===== src/rtl/mem_arb_pkg.sv =====
// Shared defaults, FSM encoding and ticket sizing
// for the N-channel memory arbiter.
package mem_arb_pkg;

  localparam int N_CH_DEF      = 3;
  localparam int AW_DEF        = 64;
  localparam int DW_DEF        = 64;
  localparam int REQ_DEPTH_DEF = 4;
  localparam int MAX_OUTST_DEF = 32;
  localparam int WR_RESP_DEF   = 1;

  typedef enum logic {
    S_IDLE,
    S_ISSUE
  } issue_state_t;

  function automatic int tkt_w(input int n);
    return (n > 1) ? $clog2(n) : 1;
  endfunction

endpackage


===== src/rtl/mem_arbiter_nch_fifo.sv =====
// Small synchronous FIFO with registered flags
// and first-word-fall-through output.
module arb_fifo #(
  parameter int W     = 8,
  parameter int DEPTH = 4
) (
  input  logic         clk,
  input  logic         rst,
  input  logic         push,
  input  logic [W-1:0] din,
  input  logic         pop,
  output logic [W-1:0] dout,
  output logic         empty,
  output logic         full
);

  localparam int PW = $clog2(DEPTH);
  localparam logic [PW:0] FULL_C = (PW+1)'(DEPTH);

  logic [W-1:0]  mem [DEPTH];
  logic [PW-1:0] wp;
  logic [PW-1:0] rp;
  logic [PW:0]   cnt;
  logic [PW:0]   cnt_nxt;
  logic          do_push;
  logic          do_pop;

  assign do_push = push && !full;
  assign do_pop  = pop && !empty;
  assign dout    = mem[rp];

  always_comb begin
    cnt_nxt = cnt + (PW+1)'(do_push)
                  - (PW+1)'(do_pop);
  end

  always_ff @(posedge clk) begin
    if (do_push) mem[wp] <= din;
  end

  always_ff @(posedge clk or posedge rst) begin
    if (rst) begin
      wp    <= '0;
      rp    <= '0;
      cnt   <= '0;
      empty <= 1'b1;
      full  <= 1'b0;
    end else begin
      if (do_push) wp <= wp + 1'b1;
      if (do_pop)  rp <= rp + 1'b1;
      cnt   <= cnt_nxt;
      empty <= (cnt_nxt == '0);
      full  <= (cnt_nxt == FULL_C);
    end
  end

endmodule


===== src/rtl/mem_arbiter_nch.sv =====
// Round-robin arbiter of N client channels onto
// one in-order memory port, with response routing.
module mem_arbiter_nch
  import mem_arb_pkg::*;
#(
  parameter int N_CH      = N_CH_DEF,
  parameter int AW        = AW_DEF,
  parameter int DW        = DW_DEF,
  parameter int REQ_DEPTH = REQ_DEPTH_DEF,
  parameter int MAX_OUTST = MAX_OUTST_DEF,
  parameter int WR_RESP   = WR_RESP_DEF
) (
  input  logic             clk,
  input  logic             rst,
  input  logic [N_CH-1:0]  req,
  input  logic [N_CH-1:0]  we,
  input  logic [N_CH*AW-1:0] addr,
  input  logic [N_CH*DW-1:0] wdata,
  output logic [N_CH-1:0]  gnt,
  output logic [N_CH-1:0]  valid,
  output logic [N_CH*DW-1:0] rdata,
  output logic             mem_req,
  input  logic             mem_ready,
  output logic             mem_we,
  output logic [AW-1:0]    mem_addr,
  output logic [DW-1:0]    mem_wdata,
  input  logic             mem_valid,
  input  logic [DW-1:0]    mem_rdata,
  output logic             resp_err
);

  localparam int TW = tkt_w(N_CH);
  localparam int EW = 1 + AW + DW;
  localparam int OW = $clog2(MAX_OUTST) + 1;
  localparam logic [OW:0] MAX_C = (OW+1)'(MAX_OUTST);
  localparam bit  WR_TKT = (WR_RESP != 0);

  logic [EW-1:0]   ch_dout [N_CH];
  logic [N_CH-1:0] ch_empty;
  logic [N_CH-1:0] ch_full;
  logic [N_CH-1:0] ch_push;
  logic [N_CH-1:0] ch_pop;

  issue_state_t state, state_nxt;
  logic [TW-1:0] rr_ptr, rr_nxt;
  logic [TW-1:0] winner;
  logic [TW-1:0] mem_id;
  logic [EW-1:0] win_ent;
  logic          found;
  logic          win;
  logic          slot_ok;
  logic          infl;
  logic [OW:0]   occ;

  logic [TW-1:0] tkt_id;
  logic          tkt_empty;
  logic          tkt_full;
  logic          tkt_push;
  logic          tkt_pop;
  logic          hs;
  logic [OW-1:0] outst_cnt;

  assign gnt     = ~ch_full;
  assign ch_push = req & ~ch_full;

  for (genvar gi = 0; gi < N_CH; gi++) begin : g_ch
    arb_fifo #(
      .W    (EW),
      .DEPTH(REQ_DEPTH)
    ) u_fifo (
      .clk  (clk),
      .rst  (rst),
      .push (ch_push[gi]),
      .din  ({we[gi],
              addr[gi*AW +: AW],
              wdata[gi*DW +: DW]}),
      .pop  (ch_pop[gi]),
      .dout (ch_dout[gi]),
      .empty(ch_empty[gi]),
      .full (ch_full[gi])
    );
  end

  // Rotating priority: first pass from rr_ptr up, then wrap.
  always_comb begin
    found  = 1'b0;
    winner = '0;
    for (int i = 0; i < N_CH; i++) begin
      if (!found && !ch_empty[i] &&
          TW'(i) >= rr_ptr) begin
        found  = 1'b1;
        winner = TW'(i);
      end
    end
    for (int i = 0; i < N_CH; i++) begin
      if (!found && !ch_empty[i]) begin
        found  = 1'b1;
        winner = TW'(i);
      end
    end
  end

  assign rr_nxt = (winner == TW'(N_CH-1))
                ? '0 : winner + 1'b1;

  assign hs      = mem_req && mem_ready;
  assign infl    = mem_req && (!mem_we || WR_TKT);
  assign tkt_pop = mem_valid && !tkt_empty;
  assign tkt_push = hs && (!mem_we || WR_TKT)
                 && !tkt_full;

  // The held request already owns a ticket slot.
  assign occ     = {1'b0, outst_cnt} + (OW+1)'(infl);
  assign slot_ok = (occ < MAX_C) || tkt_pop;

  assign win = found && slot_ok &&
               (state == S_IDLE || mem_ready);

  always_comb begin
    ch_pop  = '0;
    win_ent = '0;
    for (int i = 0; i < N_CH; i++) begin
      ch_pop[i] = win && (winner == TW'(i));
      if (winner == TW'(i)) win_ent = ch_dout[i];
    end
  end

  always_comb begin
    state_nxt = state;
    if (win)
      state_nxt = S_ISSUE;
    else if (state == S_ISSUE && mem_ready)
      state_nxt = S_IDLE;
  end

  assign mem_req = (state == S_ISSUE);

  always_ff @(posedge clk or posedge rst) begin
    if (rst) begin
      state     <= S_IDLE;
      rr_ptr    <= '0;
      mem_we    <= 1'b0;
      mem_addr  <= '0;
      mem_wdata <= '0;
      mem_id    <= '0;
    end else begin
      state <= state_nxt;
      if (win) begin
        rr_ptr    <= rr_nxt;
        mem_we    <= win_ent[EW-1];
        mem_addr  <= win_ent[AW+DW-1:DW];
        mem_wdata <= win_ent[DW-1:0];
        mem_id    <= winner;
      end
    end
  end

  arb_fifo #(
    .W    (TW),
    .DEPTH(MAX_OUTST)
  ) u_tkt (
    .clk  (clk),
    .rst  (rst),
    .push (tkt_push),
    .din  (mem_id),
    .pop  (tkt_pop),
    .dout (tkt_id),
    .empty(tkt_empty),
    .full (tkt_full)
  );

  always_ff @(posedge clk or posedge rst) begin
    if (rst) begin
      outst_cnt <= '0;
      resp_err  <= 1'b0;
    end else begin
      unique case ({tkt_push, tkt_pop})
        2'b10:   outst_cnt <= outst_cnt + 1'b1;
        2'b01:   outst_cnt <= outst_cnt - 1'b1;
        default: outst_cnt <= outst_cnt;
      endcase
      if (mem_valid && tkt_empty) resp_err <= 1'b1;
    end
  end

  always_comb begin
    valid = '0;
    rdata = '0;
    for (int i = 0; i < N_CH; i++) begin
      valid[i] = tkt_pop && (tkt_id == TW'(i));
      if (valid[i]) rdata[i*DW +: DW] = mem_rdata;
    end
  end

endmodule


===== config.mk =====
export PLATFORM = asap7
export DESIGN_NAME = mem_arbiter_nch
export DESIGN_NICKNAME = d
export VERILOG_FILES = /design/src/rtl/mem_arb_pkg.sv /design/src/rtl/mem_arbiter_nch_fifo.sv /design/src/rtl/mem_arbiter_nch.sv
export SDC_FILE = /design/constraint.sdc
export NUM_CORES = 2
export LEC_CHECK = 0
export ABC_CLOCK_PERIOD_IN_PS = 869
export BUFFER_PORTS_ARGS = -buffer_cell BUFx2_ASAP7_75t_R
export CORE_UTILIZATION = 55
export CORNER = BC
export CTS_CLUSTER_SIZE = 24
export DETAILED_ROUTE_END_ITERATION = 10
export GPL_TIMING_DRIVEN = 0
export PLACE_DENSITY = 0.81
export SLEW_MARGIN = 20
export SYNTH_ARGS = -nofsm -noshare
export SYNTH_HDL_FRONTEND = slang
export SYNTH_SLANG_ARGS = --single-unit

===== constraint.sdc =====
# times in ps, capacitances in fF
create_clock -name clk -period 869 [get_ports clk]
set_input_delay 0 -clock clk [delete_from_list [all_inputs] [get_ports clk]]
set_output_delay 0 -clock clk [all_outputs]
set_load 2 [all_outputs]

==> flow_summary.yaml <==
outcome:
  run_status: "finished with violations"
  violated_checks: "hold timing"
synth:
  synth.avg_cell_area_um2: 0.127
  yosysSeqAreaShare_pct: 45.0
  synthCells: 9483
  post-synth-top-count-cell: "AO21x1_ASAP7_75t_R"
  netlist.area_leader.share_pct: 39.2
  yosys.cell_types.count: 40
  postSynth.asyncResetShare_pct: 10.3
  postSynthRegisterBits: 1797
  synth-main-ff-cell: "DFFHQNx1_ASAP7_75t_R"
  synth_top_cells_by_count: "AO21x1_ASAP7_75t_R, NOR2x1_ASAP7_75t_R, DFFHQNx1_ASAP7_75t_R, INVx1_ASAP7_75t_R, NAND2x1_ASAP7_75t_R"
  mappedNetlistArea_um2: 1200
  synth_top_area_cell: "DFFHQNx1_ASAP7_75t_R"
  synthesis.yosys.warnings: 1
  yosys-top-cells-area: "DFFHQNx1_ASAP7_75t_R, AO21x1_ASAP7_75t_R, NOR2x1_ASAP7_75t_R"
clock_tree:
  cts_buffer_depth: 3
  htreeDepth: 3
  clock_tree_from_tritoncts: "done"
  cts_repair_resized_insts: 0
  cts_setup_buffers: 0
  cts.clk_slew.worst_paths_ps: 18
  worstSkewPairLatency_ps: 90
  cts.sink_count: 1797
  cts_made_buffers: 91
  number_of_buffers_inserted_for_hold_repair_after_clock_tree_synthesis: 2212
  clk_root_buffer_cell: "BUFx16f_ASAP7_75t_R"
sta:
  finalSetupTns_ps: 0
  worst_slew_margin_rel_pct: 63.2
  worst-slew-pin-transition_ps: 118
  hold_ws_ps: -1.92
  finalCriticalPeriod_ps: 430
  setup_violations: 0
  hold_viol: 1
  rsz0062_at_grt: "false"
  period_utilization_pct: 49.5
  clock_skew_ps: 14.7
  final_max_slew_viol_count: 0
  fmax_ghz: 2.32
flow_run:
  timing.max_cap.violations: 0
detailed_routing:
  post_drt_via_cell_ratio: 8.07
  drc: 0
  total_detailed_routing_wirelength_mm: 46.9
  wl_per_cell_um: 3.29
  antenna_left: 0
  detailed_router_s_first_iteration_violation_count: 3038
  vias: 115000
  drt-pass1-iter-count: 5
critical_path:
  worstPathMaxFanout: 10
  crit_required_ps: 935
  timing.rr.start: "outst_cnt[1]"
  crit_path_end_kind: "flop"
  cp.arrival_ps: 497
  crit_type: "reg -> reg"
  critical_path.startpoint_type: "flop"
  origin_of_the_worst_setup_path: "outst_cnt[1]"
power_and_ir_drop:
  worst_ir_drop_vdd_uv: 5590
  powerDensity_nw_per_um2: 13900
  power.static_leakage_nw: 913
place:
  dp_hpwl_mm: 31.4
  io_buffer_count: 786
  finalWeightedCongestion: 0.664
final_layout:
  insertedDiodeCount: 0
  final_nets: 14200
  fin_util_pct: 72.1
  layout-drive-gt1-share_pct: 43.6
  area_delta_synth_final_pct: 30.2
global_routing:
  grt_pass1_wl_mm: 61.4
  globalRouteOverflowTotal: 0
  grt_max_degree: 44
  grt_util_all_layers_pct: 21.6
  number_of_global_route_vias_before_repair: 96400
floorplan:
  core_area_um2: 2170
  die_w_um: 48.7
  design.portCount: 787
  design.die.area_um2: 2370
  rows: 172
  die-height_um: 48.7
  floorplan.initialDensity_pct: 55.4
worst_hold_path:
  min_path_type: "in -> reg"
  min_from: "wdata[66]"
## flip-flops by register name, indices dropped and copies added (netlist names)
register,flops
u_tkt.full,1
u_tkt.cnt,6
u_tkt.mem,64
g_ch.u_fifo.rp,6
g_ch.u_fifo.wp,6
u_tkt.wp,5
u_tkt.empty,1
rr_ptr,1
mem_we,1
mem_addr,64
g_ch.u_fifo.cnt,9
outst_cnt,6
g_ch.u_fifo.full,3
mem_wdata,64
g_ch.u_fifo.empty,3
u_tkt.rp,5
g_ch.u_fifo.mem,1548
mem_req,1
mem_id,2
resp_err,1
## worst max-delay path, cell delays in order (launching register included)
cell,delay (ps)
DFFASRHQNx1_ASAP7_75t_R,55
OR4x1_ASAP7_75t_R,30
OR4x1_ASAP7_75t_R,34
NAND3x1_ASAP7_75t_R,41
BUFx2_ASAP7_75t_R,43
BUFx2_ASAP7_75t_R,43
OR3x1_ASAP7_75t_R,23
FAx1_ASAP7_75t_R,66
INVx1_ASAP7_75t_R,18
OR5x1_ASAP7_75t_R,35
OAI21x1_ASAP7_75t_R,8
## final timing paths
check                                            to  slack [ps]  cells past startpoint
setup / recovery               g_ch[1].u_fifo.empty         439                     10
hold / removal             g_ch[1].u_fifo.mem[0][2]          -2                      8
setup reg to reg               g_ch[1].u_fifo.empty         439                     10
hold reg to reg                    u_tkt.mem[11][0]          37                      1
max in group asynchronous      g_ch[2].u_fifo.rp[0]         665                     14
min in group asynchronous               u_tkt.rp[1]          26                     11
## area by class of cell
class,instances,area [µm²]
Multi-Input combinational cell,5949,560
Clock inverter,18,2.03
Fill cell,9248,605
Inverter,983,43.0
Clock buffer,149,47.4
Timing Repair Buffer,3993,292
Tie cell,185,8.09
Buffer,753,56.5
Sequential cell,1797,540
Tap cell,431,12.6
## layer usage
layer	GRT usage (%)	wire, µm
M3	43.5	22300
M7	0.392	123
M6	0.592	278
M4	12.2	9530
M5	10.0	3360
M2	40.3	11300
## per-stage QoR
stage	cell area, µm²	total power, mW	std cells	setup WS (ps)
finish	1560	21.8	14300	439
global route	1560	22.0	14300	442
CTS	1490	20.9	13300	450
detailed placement	1280	17.5	10900	460
global placement	1280	17.4	10900	125
floorplan	1210	15.3	9667	386
## cells in the final DEF, fill, tap and decap left out, types with 4 or more instances in the layout
cell type and count:
AND2x2_ASAP7_75t_R 22, AND3x1_ASAP7_75t_R 169, AND3x2_ASAP7_75t_R 94, AND4x1_ASAP7_75t_R 9
AO21x1_ASAP7_75t_R 2003, AO221x1_ASAP7_75t_R 20, AO222x2_ASAP7_75t_R 36, AO32x1_ASAP7_75t_R 6
AO33x2_ASAP7_75t_R 4, AOI21x1_ASAP7_75t_R 23, BUFx12_ASAP7_75t_R 6, BUFx16f_ASAP7_75t_R 14
BUFx2_ASAP7_75t_R 4726, BUFx24_ASAP7_75t_R 89, BUFx3_ASAP7_75t_R 21, BUFx4f_ASAP7_75t_R 18
BUFx6f_ASAP7_75t_R 17, DFFASRHQNx1_ASAP7_75t_R 185, DFFHQNx1_ASAP7_75t_R 1612, FAx1_ASAP7_75t_R 7
INVx1_ASAP7_75t_R 982, INVx3_ASAP7_75t_R 10, NAND2x1_ASAP7_75t_R 778, NOR2x1_ASAP7_75t_R 1723
OA211x2_ASAP7_75t_R 665, OA21x2_ASAP7_75t_R 174, OA31x2_ASAP7_75t_R 30, OA33x2_ASAP7_75t_R 44
OAI21x1_ASAP7_75t_R 6, OR2x2_ASAP7_75t_R 6, OR3x1_ASAP7_75t_R 80, TIEHIx1_ASAP7_75t_R 185
XNOR2x2_ASAP7_75t_R 30, XOR2x2_ASAP7_75t_R 4
## kinds of logic after synthesis
family	Yosys count	share of synthesized area, %
adder cells (fa/ha/maj)	7	0.119
buffers and inverters	1736	8.30
AO/OA/AOI/OAI	3015	24.8
flip-flops	1797	45.0
XOR/XNOR	34	0.455
AND/OR/NAND/NOR	2893	21.3
other	1	0.00365
## report_power, final
part	leakage [nW]	internal (mW)	switching [mW]
Clock	49.1	1.62	1.16
Combinational	592	5.61	6.00
Sequential	272	6.07	1.32
Total	913	13.3	8.48
Power figures use the tool's default switching activity.
